`src/rtl/archlearn_pkg.sv`:
```
// Shared types for the convolution address generator:
// FSM encoding, latched layer configuration and delay bound.
package archlearn_pkg;

    localparam int LAT_MAX = 7;
    localparam int CFG_W   = 8;

    typedef enum logic [1:0] {
        S_IDLE  = 2'd0,
        S_RUN   = 2'd1,
        S_DRAIN = 2'd2,
        S_DONE  = 2'd3
    } state_e;

    typedef struct packed {
        logic [CFG_W-1:0] dim_img;
        logic [CFG_W-1:0] dim_out;
        logic [CFG_W-1:0] dim_k;
        logic [CFG_W-1:0] ch_in;
        logic [CFG_W-1:0] ch_out;
        logic [CFG_W-1:0] stride;
        logic [CFG_W-1:0] pad;
    } cfg_t;

endpackage

```
`src/rtl/conv_loop_cnt.sv`:
```
// Six nested wrap/carry counters (oc, oy, ox, ky, kx, ic),
// innermost ic, with pixel-first / pixel-last / run-last flags.
module conv_loop_cnt
    import archlearn_pkg::*;
(
    input  logic             clk,
    input  logic             reset,
    input  logic             clr,
    input  logic             adv,
    input  logic [CFG_W-1:0] n_out,
    input  logic [CFG_W-1:0] n_k,
    input  logic [CFG_W-1:0] n_ic,
    input  logic [CFG_W-1:0] n_oc,
    output logic [CFG_W-1:0] oc,
    output logic [CFG_W-1:0] oy,
    output logic [CFG_W-1:0] ox,
    output logic [CFG_W-1:0] ky,
    output logic [CFG_W-1:0] kx,
    output logic [CFG_W-1:0] ic,
    output logic             first,
    output logic             pix_last,
    output logic             last
);

    localparam logic [CFG_W-1:0] ONE = CFG_W'(1);

    logic [CFG_W-1:0] oc_q, oy_q, ox_q, ky_q, kx_q, ic_q;
    logic [CFG_W-1:0] oc_d, oy_d, ox_d, ky_d, kx_d, ic_d;
    logic w_ic, w_kx, w_ky, w_ox, w_oy, w_oc;

    function automatic logic [CFG_W-1:0] step(
        input logic [CFG_W-1:0] v,
        input logic             wrap,
        input logic             en
    );
        if (!en) return v;
        return wrap ? '0 : v + ONE;
    endfunction

    // Wrap detection and carry chain from ic outward to oc
    always_comb begin
        w_ic = (ic_q == n_ic - ONE);
        w_kx = (kx_q == n_k - ONE);
        w_ky = (ky_q == n_k - ONE);
        w_ox = (ox_q == n_out - ONE);
        w_oy = (oy_q == n_out - ONE);
        w_oc = (oc_q == n_oc - ONE);
        ic_d = step(ic_q, w_ic, adv);
        kx_d = step(kx_q, w_kx, adv & w_ic);
        ky_d = step(ky_q, w_ky, adv & w_ic & w_kx);
        ox_d = step(ox_q, w_ox, adv & w_ic & w_kx & w_ky);
        oy_d = step(oy_q, w_oy, adv & w_ic & w_kx & w_ky & w_ox);
        oc_d = step(oc_q, w_oc, adv & w_ic & w_kx & w_ky & w_ox & w_oy);
        if (clr) begin
            ic_d = '0;
            kx_d = '0;
            ky_d = '0;
            ox_d = '0;
            oy_d = '0;
            oc_d = '0;
        end
    end

    // Counter registers
    always_ff @(posedge clk) begin
        if (reset) begin
            ic_q <= '0;
            kx_q <= '0;
            ky_q <= '0;
            ox_q <= '0;
            oy_q <= '0;
            oc_q <= '0;
        end else begin
            ic_q <= ic_d;
            kx_q <= kx_d;
            ky_q <= ky_d;
            ox_q <= ox_d;
            oy_q <= oy_d;
            oc_q <= oc_d;
        end
    end

    assign oc       = oc_q;
    assign oy       = oy_q;
    assign ox       = ox_q;
    assign ky       = ky_q;
    assign kx       = kx_q;
    assign ic       = ic_q;
    assign first    = (ic_q == '0) && (kx_q == '0) && (ky_q == '0);
    assign pix_last = w_ic & w_kx & w_ky;
    assign last     = w_ic & w_kx & w_ky & w_ox & w_oy & w_oc;

endmodule

```
`src/rtl/conv_addr_gen.sv`:
```
// Runtime-configured conv sequencer: FSM, address arithmetic
// with padding detection, and the LAT-deep MAC strobe delay line.
module conv_addr_gen
    import archlearn_pkg::*;
#(
    parameter int ADDR_W = 16,
    parameter int DIM_W  = 8,
    parameter int LAT    = 2
) (
    input  logic              clk,
    input  logic              reset,
    input  logic              start,
    input  logic              stall,
    input  logic [DIM_W-1:0]  cfg_dim_img,
    input  logic [DIM_W-1:0]  cfg_dim_out,
    input  logic [DIM_W-1:0]  cfg_dim_k,
    input  logic [DIM_W-1:0]  cfg_ch_in,
    input  logic [DIM_W-1:0]  cfg_ch_out,
    input  logic [DIM_W-1:0]  cfg_stride,
    input  logic [DIM_W-1:0]  cfg_pad,
    output logic [ADDR_W-1:0] s_addr,
    output logic [ADDR_W-1:0] w_addr,
    output logic [ADDR_W-1:0] b_addr,
    output logic [ADDR_W-1:0] save_addr,
    output logic              pad_zero,
    output logic              mac_en,
    output logic              mac_first,
    output logic              en_write,
    output logic              busy,
    output logic              done,
    output logic              cfg_err
);

    localparam int LD = (LAT < 1) ? 1 : ((LAT > LAT_MAX) ? LAT_MAX : LAT);
    localparam int CW = CFG_W + 2;

    state_e            state_q, state_d;
    cfg_t              cfg_q, cfg_d;
    logic              err_q, err_d;
    logic [3:0]        drn_q, drn_d;
    logic              accept, bad_in, issue;

    logic [CFG_W-1:0]  oc, oy, ox, ky, kx, ic;
    logic              t_first, t_plast, t_last;

    logic [CW-1:0]     iy, ix;
    logic              pad_c;
    logic [ADDR_W-1:0] s_c, w_c, sv_c;

    logic [ADDR_W-1:0] s_q, s_d, w_q, w_d, b_q, b_d;
    logic [ADDR_W-1:0] save_q, save_d;
    logic              pad_q, pad_d, wr_q, wr_d;
    logic [LD-1:0]     vld_q, vld_d, fst_q, fst_d, lst_q, lst_d;
    logic [ADDR_W-1:0] sv_q [LD];
    logic [ADDR_W-1:0] sv_d [LD];

    function automatic logic [ADDR_W-1:0] mad(
        input logic [ADDR_W-1:0] a,
        input logic [ADDR_W-1:0] b,
        input logic [ADDR_W-1:0] c
    );
        return a * b + c;
    endfunction

    conv_loop_cnt u_cnt (
        .clk      (clk),
        .reset    (reset),
        .clr      (accept),
        .adv      (issue),
        .n_out    (cfg_q.dim_out),
        .n_k      (cfg_q.dim_k),
        .n_ic     (cfg_q.ch_in),
        .n_oc     (cfg_q.ch_out),
        .oc       (oc),
        .oy       (oy),
        .ox       (ox),
        .ky       (ky),
        .kx       (kx),
        .ic       (ic),
        .first    (t_first),
        .pix_last (t_plast),
        .last     (t_last)
    );

    // State register
    always_ff @(posedge clk) begin
        if (reset) state_q <= S_IDLE;
        else       state_q <= state_d;
    end

    // Next-state: zero-field configs skip straight to DONE
    always_comb begin
        state_d = state_q;
        unique case (state_q)
            S_IDLE:  if (start) state_d = bad_in ? S_DONE : S_RUN;
            S_RUN:   if (issue && t_last) state_d = S_DRAIN;
            S_DRAIN: if (drn_q == 4'(LD)) state_d = S_DONE;
            S_DONE:  state_d = S_IDLE;
            default: state_d = S_IDLE;
        endcase
    end

    // FSM outputs and handshake decode
    always_comb begin
        busy   = (state_q != S_IDLE);
        done   = (state_q == S_DONE);
        issue  = (state_q == S_RUN) && !stall;
        accept = (state_q == S_IDLE) && start;
        bad_in = (cfg_dim_img == '0) || (cfg_dim_out == '0) ||
                 (cfg_dim_k == '0) || (cfg_ch_in == '0) ||
                 (cfg_ch_out == '0) || (cfg_stride == '0);
    end

    // Input coordinates, padding test and tap addresses
    always_comb begin
        iy    = CW'(oy) * CW'(cfg_q.stride) - CW'(cfg_q.pad) + CW'(ky);
        ix    = CW'(ox) * CW'(cfg_q.stride) - CW'(cfg_q.pad) + CW'(kx);
        pad_c = iy[CW-1] || ix[CW-1] ||
                (iy >= CW'(cfg_q.dim_img)) || (ix >= CW'(cfg_q.dim_img));
        s_c   = mad(mad(ADDR_W'(iy), ADDR_W'(cfg_q.dim_img), ADDR_W'(ix)),
                    ADDR_W'(cfg_q.ch_in), ADDR_W'(ic));
        if (pad_c) s_c = '0;
        w_c   = mad(mad(mad(ADDR_W'(oc), ADDR_W'(cfg_q.dim_k), ADDR_W'(ky)),
                        ADDR_W'(cfg_q.dim_k), ADDR_W'(kx)),
                    ADDR_W'(cfg_q.ch_in), ADDR_W'(ic));
        sv_c  = mad(mad(ADDR_W'(oy), ADDR_W'(cfg_q.dim_out), ADDR_W'(ox)),
                    ADDR_W'(cfg_q.ch_out), ADDR_W'(oc));
    end

    // Config latch, error flag, drain count, address hold, delay line
    always_comb begin
        cfg_d = cfg_q;
        err_d = err_q;
        if (accept) begin
            cfg_d.dim_img = CFG_W'(cfg_dim_img);
            cfg_d.dim_out = CFG_W'(cfg_dim_out);
            cfg_d.dim_k   = CFG_W'(cfg_dim_k);
            cfg_d.ch_in   = CFG_W'(cfg_ch_in);
            cfg_d.ch_out  = CFG_W'(cfg_ch_out);
            cfg_d.stride  = CFG_W'(cfg_stride);
            cfg_d.pad     = CFG_W'(cfg_pad);
            err_d         = bad_in;
        end
        drn_d = (state_q == S_DRAIN) ? drn_q + 4'd1 : 4'd0;
        s_d   = issue ? s_c : s_q;
        w_d   = issue ? w_c : w_q;
        b_d   = issue ? ADDR_W'(oc) : b_q;
        pad_d = issue ? pad_c : pad_q;
        vld_d[0] = issue;
        fst_d[0] = issue & t_first;
        lst_d[0] = issue & t_plast;
        sv_d[0]  = sv_c;
        for (int i = 1; i < LD; i++) begin
            vld_d[i] = vld_q[i-1];
            fst_d[i] = fst_q[i-1];
            lst_d[i] = lst_q[i-1];
            sv_d[i]  = sv_q[i-1];
        end
        wr_d   = lst_q[LD-1];
        save_d = lst_q[LD-1] ? sv_q[LD-1] : save_q;
    end

    // Datapath registers
    always_ff @(posedge clk) begin
        if (reset) begin
            cfg_q  <= '0;
            err_q  <= 1'b0;
            drn_q  <= '0;
            s_q    <= '0;
            w_q    <= '0;
            b_q    <= '0;
            pad_q  <= 1'b0;
            vld_q  <= '0;
            fst_q  <= '0;
            lst_q  <= '0;
            wr_q   <= 1'b0;
            save_q <= '0;
            for (int i = 0; i < LD; i++) sv_q[i] <= '0;
        end else begin
            cfg_q  <= cfg_d;
            err_q  <= err_d;
            drn_q  <= drn_d;
            s_q    <= s_d;
            w_q    <= w_d;
            b_q    <= b_d;
            pad_q  <= pad_d;
            vld_q  <= vld_d;
            fst_q  <= fst_d;
            lst_q  <= lst_d;
            wr_q   <= wr_d;
            save_q <= save_d;
            for (int i = 0; i < LD; i++) sv_q[i] <= sv_d[i];
        end
    end

    assign s_addr    = s_q;
    assign w_addr    = w_q;
    assign b_addr    = b_q;
    assign save_addr = save_q;
    assign pad_zero  = pad_q;
    assign mac_en    = vld_q[LD-1];
    assign mac_first = fst_q[LD-1];
    assign en_write  = wr_q;
    assign cfg_err   = err_q;

endmodule
```
`config.mk`:
```
export PLATFORM = asap7
export DESIGN_NAME = conv_addr_gen
export DESIGN_NICKNAME = d
export VERILOG_FILES = /design/src/rtl/archlearn_pkg.sv /design/src/rtl/conv_loop_cnt.sv /design/src/rtl/conv_addr_gen.sv
export SDC_FILE = /design/constraint.sdc
export NUM_CORES = 2
export LEC_CHECK = 0
export BUFFER_PORTS_ARGS = -buffer_cell BUFx4_ASAP7_75t_R
export CORE_ASPECT_RATIO = 0.7
export CORE_MARGIN = 1.2
export CORE_UTILIZATION = 43
export CORNER = TC
export DETAILED_ROUTE_END_ITERATION = 10
export SLEW_MARGIN = 10
export SYNTH_ARGS = -nofsm -noshare
export SYNTH_HDL_FRONTEND = slang
export SYNTH_SLANG_ARGS = --single-unit
```
`constraint.sdc`:
```
# times in ps, capacitances in fF
create_clock -name clk -period 4360 [get_ports clk]
set_input_delay 0 -clock clk [delete_from_list [all_inputs] [get_ports clk]]
set_output_delay 0 -clock clk [all_outputs]
set_load 1 [all_outputs]
```
`asap7_excerpts/config.mk`:
```
# Some lines of asap7/config.mk
# A value set with ?= is a default, which the design's own settings replace.
export DONT_USE_CELLS          = *x1p*_ASAP7* *xp*_ASAP7*
export DONT_USE_CELLS          += SDF* ICG*
export MIN_ROUTING_LAYER       ?= M2
export MIN_CLK_ROUTING_LAYER   ?= M4
export MAX_ROUTING_LAYER       ?= M7
```
`asap7_excerpts/tech.lef`:
```
# Some lines of asap7/lef/asap7_tech_1x_201209.lef
LAYER M1
  TYPE ROUTING ;
  DIRECTION VERTICAL ;
  PITCH 0.036 ;
  WIDTH 0.018 ;
END M1
LAYER M2
  TYPE ROUTING ;
  DIRECTION HORIZONTAL ;
  WIDTH 0.018 ;
  PITCH 0.045 0.036 ;
END M2
LAYER M3
  TYPE ROUTING ;
  DIRECTION VERTICAL ;
  PITCH 0.036 ;
  WIDTH 0.018 ;
END M3
LAYER M4
  TYPE ROUTING ;
  DIRECTION HORIZONTAL ;
  PITCH 0.048 ;
  WIDTH 0.024 ;
END M4
LAYER M5
  TYPE ROUTING ;
  DIRECTION VERTICAL ;
  PITCH 0.048 ;
  WIDTH 0.024 ;
END M5
LAYER M6
  TYPE ROUTING ;
  DIRECTION HORIZONTAL ;
  PITCH 0.064 ;
  WIDTH 0.032 ;
END M6
LAYER M7
  TYPE ROUTING ;
  DIRECTION VERTICAL ;
  PITCH 0.064 ;
  WIDTH 0.032 ;
  TYPE ROUTING ;
  DIRECTION VERTICAL ;
END M7
# Some lines of asap7/lef/asap7sc7p5t_28_R_1x_220121a.lef
SITE asap7sc7p5t
  CLASS CORE ;
  SIZE 0.054 BY 0.270 ;
END asap7sc7p5t
```
`asap7_excerpts/setRC.tcl`:
```
# Some lines of asap7/setRC.tcl
# kohm/um and fF/um, for estimates until the routed wires are extracted.
set_layer_rc -layer M2 -resistance 4.62311E-02 -capacitance 1.84542E-01
set_layer_rc -layer M3 -resistance 3.63251E-02 -capacitance 1.53955E-01
set_layer_rc -layer M4 -resistance 2.03083E-02 -capacitance 1.89434E-01
set_layer_rc -layer M5 -resistance 1.93005E-02 -capacitance 1.71593E-01
set_layer_rc -layer M6 -resistance 1.18619E-02 -capacitance 1.76146E-01
set_layer_rc -layer M7 -resistance 1.25311E-02 -capacitance 1.47030E-01
set_wire_rc -signal -resistance 3.23151E-02 -capacitance 1.73323E-01
set_wire_rc -clock -resistance 5.13971E-02 -capacitance 1.44549E-01
```
`asap7_excerpts/cells.lib`:
```
/* Parts of the Liberty data used for synthesis and timing (excerpt, values as in the source).
   Cells: for some kinds of gate, the type with the most instances after synthesis. It also covers
   part of the worst setup path after synthesis. Some of that path's arcs have their delay table,
   with only the index points near the path's slews and loads. Of an arc's conditions, only those
   that set its delay on the path are kept. Further tables are examples, with their first few index
   points only. All files have the units and conditions of the first. Everything else is left out.
   */
/* asap7/lib/NLDM/asap7sc7p5t_AO_RVT_TT_nldm_211120.lib.gz */
library (asap7sc7p5t_AO_RVT_TT_nldm_211120) {
  delay_model : table_lookup;
  capacitive_load_unit (1,ff);
  leakage_power_unit : "1pW";
  time_unit : "1ps";
  voltage_unit : "1V";
  nom_temperature : 25;
  nom_voltage : 0.7;
  operating_conditions (PVT_0P7V_25C) {
    process : 1;
    temperature : 25;
    voltage : 0.7;
  }
  lu_table_template (delay_template_7x7_x1) {
    variable_1 : input_net_transition;
    variable_2 : total_output_net_capacitance;
  }
  cell (AO21x1_ASAP7_75t_R) {
    area : 0.08748;
    pin (Y) {
      direction : output;
      function : "(A1 * A2) + (B)";
      timing () {
        related_pin : "A1";
        timing_sense : positive_unate;
        timing_type : combinational;
        cell_fall (delay_template_7x7_x1) {
          index_1 ("10, 20");
          index_2 ("0.72, 1.44");
          values ( \
            "21.1685, 24.2102", \
            "24.4273, 27.4572" \
          );
        }
      }
    }
    pin (A1) {
      direction : input;
      capacitance : 0.556025;
    }
    pin (A2) {
      direction : input;
      capacitance : 0.57002;
    }
    pin (B) {
      direction : input;
      capacitance : 0.570737;
    }
  }
}
/* asap7/lib/NLDM/asap7sc7p5t_INVBUF_RVT_TT_nldm_220122.lib.gz */
library (asap7sc7p5t_INVBUF_RVT_TT_nldm_211120) {
  lu_table_template (delay_template_7x7_x1) {
    variable_1 : input_net_transition;
    variable_2 : total_output_net_capacitance;
  }
  cell (BUFx2_ASAP7_75t_R) {
    area : 0.0729;
    pin (Y) {
      direction : output;
      function : "A";
      timing () {
        related_pin : "A";
        timing_sense : positive_unate;
        timing_type : combinational;
        cell_rise (delay_template_7x7_x1) {
          index_1 ("10, 20, 40, 80");
          index_2 ("5.76, 11.52");
          values ( \
            "28.3809, 39.8884", \
            "31.5351, 43.0399", \
            "37.1229, 48.6769", \
            "44.615, 56.2311" \
          );
        }
      }
    }
    pin (A) {
      direction : input;
      capacitance : 0.534279;
    }
  }
  cell (INVx1_ASAP7_75t_R) {
    area : 0.04374;
    leakage_power () {
      value : 51.1588;
    }
    pin (Y) {
      direction : output;
      function : "!A";
    }
    pin (A) {
      direction : input;
      capacitance : 0.619928;
    }
  }
}
/* asap7/lib/NLDM/asap7sc7p5t_OA_RVT_TT_nldm_211120.lib.gz */
library (asap7sc7p5t_OA_RVT_TT_nldm_211120) {
  lu_table_template (delay_template_7x7_x1) {
    variable_1 : input_net_transition;
    variable_2 : total_output_net_capacitance;
  }
  cell (OA21x2_ASAP7_75t_R) {
    area : 0.10206;
    pin (Y) {
      direction : output;
      function : "(A1 * B) + (A2 * B)";
      timing () {
        related_pin : "A1";
        timing_sense : positive_unate;
        timing_type : combinational;
        cell_fall (delay_template_7x7_x1) {
          index_1 ("10, 20, 40");
          index_2 ("1.44, 2.88");
          values ( \
            "25.1168, 28.5936", \
            "27.6404, 31.1131", \
            "32.2388, 35.7356" \
          );
        }
      }
    }
    pin (A1) {
      direction : input;
      capacitance : 0.554684;
    }
    pin (A2) {
      direction : input;
      capacitance : 0.584891;
    }
    pin (B) {
      direction : input;
      capacitance : 0.572654;
    }
  }
}
/* asap7/lib/NLDM/asap7sc7p5t_SIMPLE_RVT_TT_nldm_211120.lib.gz */
library (asap7sc7p5t_SIMPLE_RVT_TT_nldm_211120) {
  lu_table_template (delay_template_7x7_x1) {
    variable_1 : input_net_transition;
    variable_2 : total_output_net_capacitance;
  }
  power_lut_template (power_template_7x7_x1) {
    variable_1 : input_transition_time;
    variable_2 : total_output_net_capacitance;
  }
  cell (FAx1_ASAP7_75t_R) {
    area : 0.20412;
    leakage_power () {
      value : 212.189;
    }
    pin (CON) {
      direction : output;
      function : "(!A * !B) + (!A * !CI) + (!B * !CI)";
      internal_power () {
        related_pin : "CI";
        when : "(!A * B)";
        rise_power (power_template_7x7_x1) {
          index_1 ("5, 10");
          index_2 ("0.72, 1.44, 2.88");
          values ( \
            "0.210659, 0.211477, 0.212252", \
            "0.209169, 0.209889, 0.210842" \
          );
        }
      }
    }
    pin (SN) {
      direction : output;
      function : "(A * B * !CI) + (A * !B * CI) + (!A * B * CI) + (!A * !B * !CI)";
      timing () {
        related_pin : "CON";
        timing_sense : negative_unate;
        timing_type : combinational_fall;
        when : "(A * B * !CI)";
        cell_fall (delay_template_7x7_x1) {
          index_1 ("40, 80, 160");
          index_2 ("1.44, 2.88");
          values ( \
            "23.1746, 31.0126", \
            "30.5483, 41.0534", \
            "39.9598, 54.6252" \
          );
        }
      }
    }
    pin (A) {
      direction : input;
      capacitance : 1.82696;
    }
    pin (B) {
      direction : input;
      capacitance : 1.99671;
    }
    pin (CI) {
      direction : input;
      capacitance : 1.49446;
    }
  }
  cell (NOR2x1_ASAP7_75t_R) {
    area : 0.08748;
    leakage_power () {
      value : 82.0628;
    }
    pin (Y) {
      direction : output;
      function : "(!A * !B)";
    }
    pin (A) {
      direction : input;
      capacitance : 1.00136;
    }
    pin (B) {
      direction : input;
      capacitance : 1.01718;
    }
  }
  cell (OR2x2_ASAP7_75t_R) {
    area : 0.08748;
    leakage_power () {
      value : 150.186;
    }
    pin (Y) {
      direction : output;
      function : "(A) + (B)";
    }
    pin (A) {
      direction : input;
      capacitance : 0.506717;
    }
    pin (B) {
      direction : input;
      capacitance : 0.520764;
    }
  }
  cell (OR3x1_ASAP7_75t_R) {
    area : 0.08748;
    pin (Y) {
      direction : output;
      function : "(A) + (B) + (C)";
      timing () {
        related_pin : "B";
        timing_sense : positive_unate;
        timing_type : combinational;
        cell_fall (delay_template_7x7_x1) {
          index_1 ("5, 10, 20, 40");
          index_2 ("0.72, 1.44, 2.88");
          values ( \
            "27.4302, 31.0292, 36.947", \
            "28.5706, 32.1562, 38.094", \
            "30.9661, 34.5532, 40.4876", \
            "35.4464, 39.0772, 45.0603" \
          );
        }
      }
    }
    pin (A) {
      direction : input;
      capacitance : 0.591509;
    }
    pin (B) {
      direction : input;
      capacitance : 0.553062;
    }
    pin (C) {
      direction : input;
      capacitance : 0.553348;
    }
  }
  cell (XNOR2x2_ASAP7_75t_R) {
    area : 0.16038;
    leakage_power () {
      value : 236.537;
    }
    pin (Y) {
      direction : output;
      function : "(A * B) + (!A * !B)";
      timing () {
        related_pin : "B";
        timing_sense : negative_unate;
        timing_type : combinational;
        when : "!A";
        cell_fall (delay_template_7x7_x1) {
          index_1 ("5, 10, 20");
          index_2 ("1.44, 2.88, 5.76");
          values ( \
            "34.1295, 37.7838, 43.7251", \
            "35.6131, 39.2336, 45.1802", \
            "38.2382, 41.883, 47.8217" \
          );
        }
      }
    }
    pin (A) {
      direction : input;
      capacitance : 0.972655;
    }
    pin (B) {
      direction : input;
      capacitance : 0.940348;
    }
  }
}
```
---- After elaboration in Yosys (flattened, before gate mapping) ----
Memory sizes are Yosys's and may differ from the RTL's. A register that Yosys moved wholly into a read port is not among the register bits.
Index checks and enable logic that the tools add are counted.
word-level totals
  memories ................................ 1
  word-level logic and storage cells ...... 131
  register bits after elaboration ......... 159
  RAM bits ................................ 32
  output and inout bits ................... 71
  bits of input ports ..................... 60
memory list
  memory  depth  width  read ports  clocked after Yosys merged registers in  write ports  line                 text
  sv_q    2      16     2           1                                        2            conv_addr_gen.sv:54  logic [ADDR_W-1:0] sv_q [LD];
cells by class
  multiply operators ...................... 9
  bitwise gates (word level) .............. 15
  $add $sub $neg .......................... 22
  order comparisons ....................... 2
  muxes and demuxes ....................... 17
  reductions and logical operators ........ 28
  equal/unequal tests ..................... 13
operators with widths
  cell                                                                number
  16-bit by 8-bit adder with 16-bit output                            6
  8-bit logical NOT                                                   9
  16-bit by 8-bit multiplier with 16-bit output                       4
  8-bit by 1-bit adder with 8-bit output, second input constant       6
  8-bit == test                                                       6
  16-bit two-way mux                                                  3
  8-bit two-way mux                                                   6
  8-bit by 8-bit multiplier with 16-bit output                        2
  8-bit by 1-bit subtractor with 8-bit output, second input constant  4
  10-bit by 8-bit adder with 10-bit output                            2
  10-bit by 8-bit greater-or-equal comparator with 1-bit output       2
  8-bit by 8-bit multiplier with 10-bit output                        2
  10-bit by 8-bit subtractor with 10-bit output                       2
  16-bit by 10-bit adder with 16-bit output                           1
  10-bit by 8-bit multiplier with 16-bit output                       1
  1-bit bitwise AND                                                   12
  1-bit logical OR                                                    8
  2-bit two-way mux                                                   4
  2-bit case mux with 4 select lines                                  1
  2-bit inequality test, second input constant                        3
  1-bit logical AND                                                   5
  4-bit by 1-bit adder with 4-bit output, second input constant       1
  2-bit == test, second input constant                                2
  4-bit by 2-bit == test with 1-bit output, second input constant     1
  other kinds (9)                                                     13

---- Logic depth before layout (Yosys ltp) ----
  depth in word-level cells ............... 10
  depth in mapped cells ................... 54

---- Hierarchy ----
Synthesis repeated with hierarchy kept, for this count alone.
second synthesis, totals
  cell total of the unflattened synthesis .. 4099
  area, all modules ....................... 472.275 sq um
by module, submodules not included
  module         sequential area each (sq um)  times used  area an instance (sq um)  cells each
  conv_addr_gen  46.364                        1           414.130                   3601
  conv_loop_cnt  13.997                        1           58.145                    498

---- Worst setup path before layout ----
Ideal clock, no wire load.
  path type ............................... register -> register
  start ................................... register cfg_q[9] (netlist bit)
  end ..................................... register s_q[15], in the netlist s_addr[15]
  library setup time ...................... 21.6 ps
  path slack .............................. 2454.2 ps
  stages on the path, launching flop included .. 53
  clock period less this slack ............ 1905.8 ps
  arrival time ............................ 1884.2 ps
  required time ........................... 4338.4 ps
  buffers on the path ..................... 2
  cells stage by stage .................... DFFHQNx1 -> BUFx2 -> BUFx2 -> NOR2x1 -> FAx1 -> XNOR2x2 -> FAx1 -> XNOR2x2 -> FAx1 -> FAx1 -> MAJx2 -> MAJx2 -> MAJx2 -> MAJx2 -> FAx1 -> INVx1 -> FAx1 -> XNOR2x2 -> (+17 left out) -> NOR2x1 -> XNOR2x2 -> FAx1 -> FAx1 -> INVx1 -> FAx1 -> XNOR2x2 -> XNOR2x2 -> XNOR2x2 -> XNOR2x2 -> XNOR2x2 -> XNOR2x2 -> XNOR2x2 -> OA21x2 -> OA21x2 -> OR3x1 -> AO21x1 -> AOI21x1
between the ends
  word-level cells in the longest chain between the ends .. 8
ends and longest elaborated chain
  item                                           line                  text
  from (decl)                                    conv_addr_gen.sv:38   cfg_t cfg_q, cfg_d;
  from (signal assigned)                         conv_addr_gen.sv:180  cfg_q <= cfg_d;
  8-bit by 8-bit multiplier with 10-bit output   conv_addr_gen.sv:116  iy = CW'(oy) * CW'(cfg_q.stride) - CW'(cfg_q.pad) + CW'(ky);
  10-bit by 8-bit subtractor with 10-bit output  conv_addr_gen.sv:116
  10-bit by 8-bit adder with 10-bit output       conv_addr_gen.sv:116
  10-bit by 8-bit multiplier with 16-bit output  conv_addr_gen.sv:62   return a * b + c;
  16-bit by 10-bit adder with 16-bit output      conv_addr_gen.sv:62
  16-bit by 8-bit multiplier with 16-bit output  conv_addr_gen.sv:62
  16-bit by 8-bit adder with 16-bit output       conv_addr_gen.sv:62
  16-bit two-way mux (*)                         conv_addr_gen.sv:122  if (pad_c) s_c = '0;
  to (signal assigned)                           conv_addr_gen.sv:169  s_q <= '0;
  to (signal assigned)                           conv_addr_gen.sv:183  s_q <= s_d;
  to (decl)                                      conv_addr_gen.sv:50   logic [ADDR_W-1:0] s_q, s_d, w_q, w_d, b_q, b_d;
Every way passes the cells marked *; elsewhere a longest branch is shown, timed or not.
A chain may end at the register's enable or synchronous reset.

---- Worst setup path after layout ----
  start ................................... register u_cnt.ox_q[0], in the netlist u_cnt.ox[0]
  end ..................................... register s_q[15], in the netlist s_addr[15]
between the ends
  word-level cells in the longest chain between the ends .. 7
ends and longest elaborated chain
  item                                                                               line                                       text
  from (decl)                                                                        conv_loop_cnt.sv:27                        logic [CFG_W-1:0] oc_q, oy_q, ox_q, ky_q, kx_q, ic_q;
  from (signal assigned)                                                             conv_loop_cnt.sv:70                        ox_q <= '0;
  from (signal assigned)                                                             conv_loop_cnt.sv:77                        ox_q <= ox_d;
  8-bit by 8-bit multiplier with 10-bit output (*)                                   conv_addr_gen.sv:117                       ix = CW'(ox) * CW'(cfg_q.stride) - CW'(cfg_q.pad) + CW'(kx);
  10-bit by 8-bit subtractor with 10-bit output (*)                                  conv_addr_gen.sv:117
  10-bit by 8-bit adder with 10-bit output (*)                                       conv_addr_gen.sv:117
  16-bit by 10-bit adder with 16-bit output or 1-bit logical OR (tied branches)      conv_addr_gen.sv:62, conv_addr_gen.sv:118
  16-bit by 8-bit multiplier with 16-bit output or 1-bit logical OR (tied branches)  conv_addr_gen.sv:62, conv_addr_gen.sv:118
  16-bit by 8-bit adder with 16-bit output or 1-bit logical OR (tied branches)       conv_addr_gen.sv:62, conv_addr_gen.sv:119
  16-bit two-way mux (*)                                                             conv_addr_gen.sv:122
Marks and branches as above.

---- Cells and area after synthesis, for the excerpt's cell types ----
instances and area
  cell type         number  total area (sq um)
  INVx1             790     34.555
  NOR2x1            547     47.852
  FAx1              477     97.365
  XNOR2x2           401     64.312
  OR2x2             243     21.258
  BUFx2             219     15.965
  OR3x1             87      7.611
  AO21x1            47      4.112
  OA21x2            41      4.184
  other types (36)  1089    160.803
  all cells         3941    458.016

---- Slew, load and delay along the worst setup path after synthesis ----
Ideal clock, no wire load.
start of the path
  path type ............................... register -> register
  launch clock arrival .................... 0.0 ps
arc by arc
  cell type       timing arc  edge in and out  slew at the input (ps)  fanout  load capacitance (fF)  cell delay (ps)
  DFFHQNx1        CLK->QN     rise->rise       0.0                     5       4.17                   63.9
  BUFx2           A->Y        rise->rise       47.8                    10      7.26                   41.6
  BUFx2           A->Y        rise->rise       36.0                    10      10.14                  44.8
  NOR2x1          B->Y        rise->fall       48.1                    1       1.49                   21.1
  FAx1            CI->SN      fall->rise       22.0                    2       1.46                   52.8
  XNOR2x2         A->Y        rise->fall       55.1                    1       2.00                   47.1
  FAx1            B->CON      fall->rise       14.2                    1       2.00                   33.6
  FAx1            CON->SN     rise->fall       55.9                    2       1.56                   26.9
  XNOR2x2         A->Y        fall->rise       42.8                    1       2.00                   38.6
  FAx1            B->SN       rise->rise       15.7                    1       2.00                   59.5
  FAx1            B->CON      rise->fall       72.1                    2       2.79                   48.6
  MAJx2           C->Y        fall->fall       57.5                    1       0.96                   39.0
  (+32 left out)  -           -                -                       -       -                      -
  XNOR2x2         A->Y        rise->fall       39.1                    1       0.97                   41.8
  XNOR2x2         A->Y        fall->rise       10.5                    1       0.94                   29.3
  XNOR2x2         B->Y        rise->fall       10.4                    1       0.97                   34.6
  XNOR2x2         A->Y        fall->rise       10.4                    1       0.94                   29.2
  XNOR2x2         B->Y        rise->fall       10.5                    1       0.84                   34.2
  XNOR2x2         B->Y        fall->rise       10.0                    1       0.94                   28.6
  XNOR2x2         B->Y        rise->fall       10.5                    2       1.80                   36.6
  OA21x2          B->Y        fall->fall       13.2                    2       1.87                   20.8
  OA21x2          A1->Y       fall->fall       12.9                    2       1.65                   26.4
  OR3x1           B->Y        fall->fall       12.2                    1       0.55                   28.2
  AO21x1          A1->Y       fall->fall       10.8                    1       0.96                   22.5
  AOI21x1         A2->Y       fall->rise       11.7                    1       0.56                   11.4
at the end point
  arrival time ............................ 1884.2 ps
  required time ........................... 4338.4 ps
  path slack .............................. 2454.2 ps

==> flow_summary_export.csv <==
group,metric,value,unit
outcome,status,"finished clean",
pwr,p_comb_share,74.3,%
cells_and_area,syn_to_final_growth,6.34,%
critical_path,endpoint_kind,"register",
route,drcViolationCount,0,
floorplanning,die_h,29.7,um
cells_and_area,antenna_cells,0,
synthesis,synth_area_leaders,"FAx1, XNOR2x2, DFFHQNx1",
critical_path,cpPeakStageDelay,126,ps
critical_path,r2r_cells,50,
synthesis,synth_seq_cells,207,
clock_tree,cts_inserted_buffers,15,
route,wirelength,9620,um
clock_tree,cts.htree.levels,1,
pwr,swShare,45.1,%
clock_tree,path_clk_slew,19,ps
synthesis,syn_inst,3941,
pwr,switchingPower,200,uW
timing,fin_skew,10.1,ps
cells_and_area,final_common_cell,"INVx1",
pwr,share_seq_of_total_power,14.6,%
critical_path,r2r-end,"s_addr[15]",
route,ant_nets,0,
synthesis,async_reset_ff_share,0,%
floorplanning,core-area,0.00105,mm^2
critical_path,endpoint,"s_addr[15]",
critical_path,rrSetupSlack,2350,ps
clock_tree,clockRootBuffer,"BUFx8",
synthesis,synth_area,458,um^2
critical_path,cp_num_buf_inv,4,
synthesis,yosysUniqueCellTypes,45,
floorplanning,pin_count,131,
route,vias,30753,
route,dr.pass1.iters,4,
synthesis,synth_top_area_share,21.3,%
critical_path,required,4423,ps
pwr,p_leak,0.478,uW
pwr,power_density,912,mW/mm^2
floorplanning,floorplan.rows,100,
synthesis,ys.warnings.count,1,
timing,drv_slew,0,
cells_and_area,final_cell_mix,"INVx1, NOR2x1, FAx1",
timing,hold_viol,0,
pwr,ir_worst_vdd,0.00131,V
flow_run,cap_violations,0,
timing,clock.fmax,0.498,GHz
critical_path,crit_fanout,21,
min_path,min_path_type,"in2reg",
critical_path,cp.depth,50,
placed_design,gp_congestion,0.578,
clock_tree,clock_latency,88,ps
clock_tree,clock_sinks,207,
critical_path,reg2reg_from,"u_cnt.ox[0]",
clock_tree,cts_tree,"built",
critical_path,critPathArrivalTime,2072,ps
floorplanning,initial_core_util,43.6,%
global_route,gr-total-overflow,0,
synthesis,synth_top_area_cell,"FAx1",
cells_and_area,drive_gt1_share,37.6,%
min_path,holdPathStages,5,
clock_tree,max-clock-path-buffers,3,
global_route,grt_max_degree,69,
cells_and_area,finish.utilization,46.3,%
critical_path,critPathTopFamily,"adder cells",
synthesis,ys.flop_type,"DFFHQNx1",
route,drtIter0Drc,589,
critical_path,path_common_cell,"XNOR2x2",
clock_tree,cts-resized-gates,0,
floorplanning,die_area,0.00123,mm^2
route,wl_per_cell,2.20,um
critical_path,path_class,"reg2reg",
floorplanning,die_width,41.4,um
timing,setup_viol,0,
global_route,grt_pass1_vias,28361,
timing,worst_pin_slew,268,ps
synthesis,syn_area_per_cell,0.116,um^2
route,post_drt_via_cell_ratio,7.04,
placed_design,preCtsSetupSlack,2308,ps
critical_path,cp-start-kind,"register",
timing,setup-tns-final,0,ps
critical_path,crit_start,"u_cnt.ox[0]",
timing,fin_ws,2350,ps
critical_path,crit_slowest_cell,"DFFHQNx1",
pwr,p_clk_share,11.1,%
global_route,grtUsageTotal,9.41,%
pwr,intPower,244,uW
placed_design,port_buffers,122,
synthesis,synth-seq-area-share,13.2,%
timing,rsz0062_at_grt,"no",
timing,fin_crit_sh,46.1,%
global_route,grt_pass1_wl,15200,um
placed_design,dpl.hpwl,7520,um
timing,max-slew-margin-rel,16.1,%
clock_tree,cts_setup_buffers,0,
cells_and_area,nNetsFinal,4646,
timing,min_period,2010,ps
worst min-delay path, stage by stage:
cell and delay, ps:
BUFx2 15, BUFx4 24, BUFx2 18, OA211x2 29
BUFx2 18
repair_timing:
action                                  in CTS  in global routing
hold buffers                               199                  3
endpoints found under the setup margin       0                  0
endpoints found under the hold margin       88                  3
worst min-delay path by stage:
stage	start	end	slack, ps
floorplan	cfg_dim_out[3]	cfg_q[43]	19
global placement	cfg_ch_in[1]	cfg_q[25]	39
detailed placement	cfg_ch_in[1]	cfg_q[25]	39
CTS	cfg_dim_out[5]	cfg_q[45]	0.2
global route	cfg_dim_out[1]	cfg_q[41]	0.3
finish	cfg_dim_out[7]	cfg_q[47]	5
kinds of logic after synthesis:
family                     after synthesis  share of synthesized area (%)
DFF                                    207                           13.2
and+or+nand+nor                       1318                           25.8
AOI/OAI and AO/OA                      299                           7.57
buffers and inverters                 1016                           11.2
xor gates and xnor gates               487                           17.1
adders and majority gates              613                           25.2
other                                    1                        0.00955
registers in the layout, indices dropped and copies added, names as in the netlist, 8 cells and up:
name,flops
s_addr,16
u_cnt.oy,8
u_cnt.kx,8
w_addr,16
b_addr,8
cfg_q,56
u_cnt.oc,8
u_cnt.ic,8
sv_q,32
u_cnt.ky,8
save_addr,16
u_cnt.ox,8
stage by stage:
step / power (uW) / area [um^2] / instances / hold WS [ps]
6_report: 444 / 487 / 4368 / 5.48
5_1_grt: 463 / 487 / 4368 / 0.338
4_1_cts: 447 / 487 / 4363 / 0.223
3_5_place_dp: 394 / 465 / 4139 / 38.7
3_3_place_gp: 393 / 465 / 4139 / 38.7
2_1_floorplan: 370 / 458 / 3948 / 19.4
power by group through the flow:
| stage | combinational, uW | clock [uW] | sequential (uW) |
|---|---|---|---|
| after floorplan | 308 | 0 | 62.0 |
| after global placement | 327 | 0 | 66.6 |
| after detailed placement | 328 | 0 | 66.6 |
| after CTS | 332 | 50.2 | 64.8 |
| after global routing | 347 | 52.1 | 64.9 |
| final | 330 | 49.4 | 64.7 |
synth_stat cells, types with 19 or more instances:
| cell | count |
|---|---|
| OA211x2 | 121 |
| XNOR2x2 | 401 |
| AND2x2 | 115 |
| AND3x1 | 74 |
| NAND2x1 | 162 |
| BUFx2 | 219 |
| MAJx2 | 136 |
| FAx1 | 477 |
| NOR2x1 | 547 |
| OR3x1 | 87 |
| DFFHQNx1 | 207 |
| OAI21x1 | 30 |
| OAI22x1 | 19 |
| INVx1 | 790 |
| XOR2x2 | 77 |
| OA21x2 | 41 |
| OR2x2 | 243 |
| OR4x1 | 39 |
| AO21x1 | 47 |
metal layers:
layer	up-vias	global-route usage, %	wire length (um)
M2	17834	25.2	4080
M4	160	1.38	814
M7	-	0	0
M1	11149	-	-
M6	0	0	0
M5	0	1.03	161
M3	1610	18.2	4560
area by class of cell:
| class | count | area, um^2 |
|---|---|---|
| fillers | 5462 | 564 |
| flip-flops and latches | 207 | 60.4 |
| inverters | 790 | 34.6 |
| tie cells | 8 | 0.350 |
| clock buffers | 18 | 5.00 |
| clock inverters | 7 | 1.81 |
| repair buffers | 370 | 31.3 |
| well taps | 251 | 7.32 |
| multi-input cells | 2717 | 346 |
Note: power is estimated with default switching activity, not from simulation.
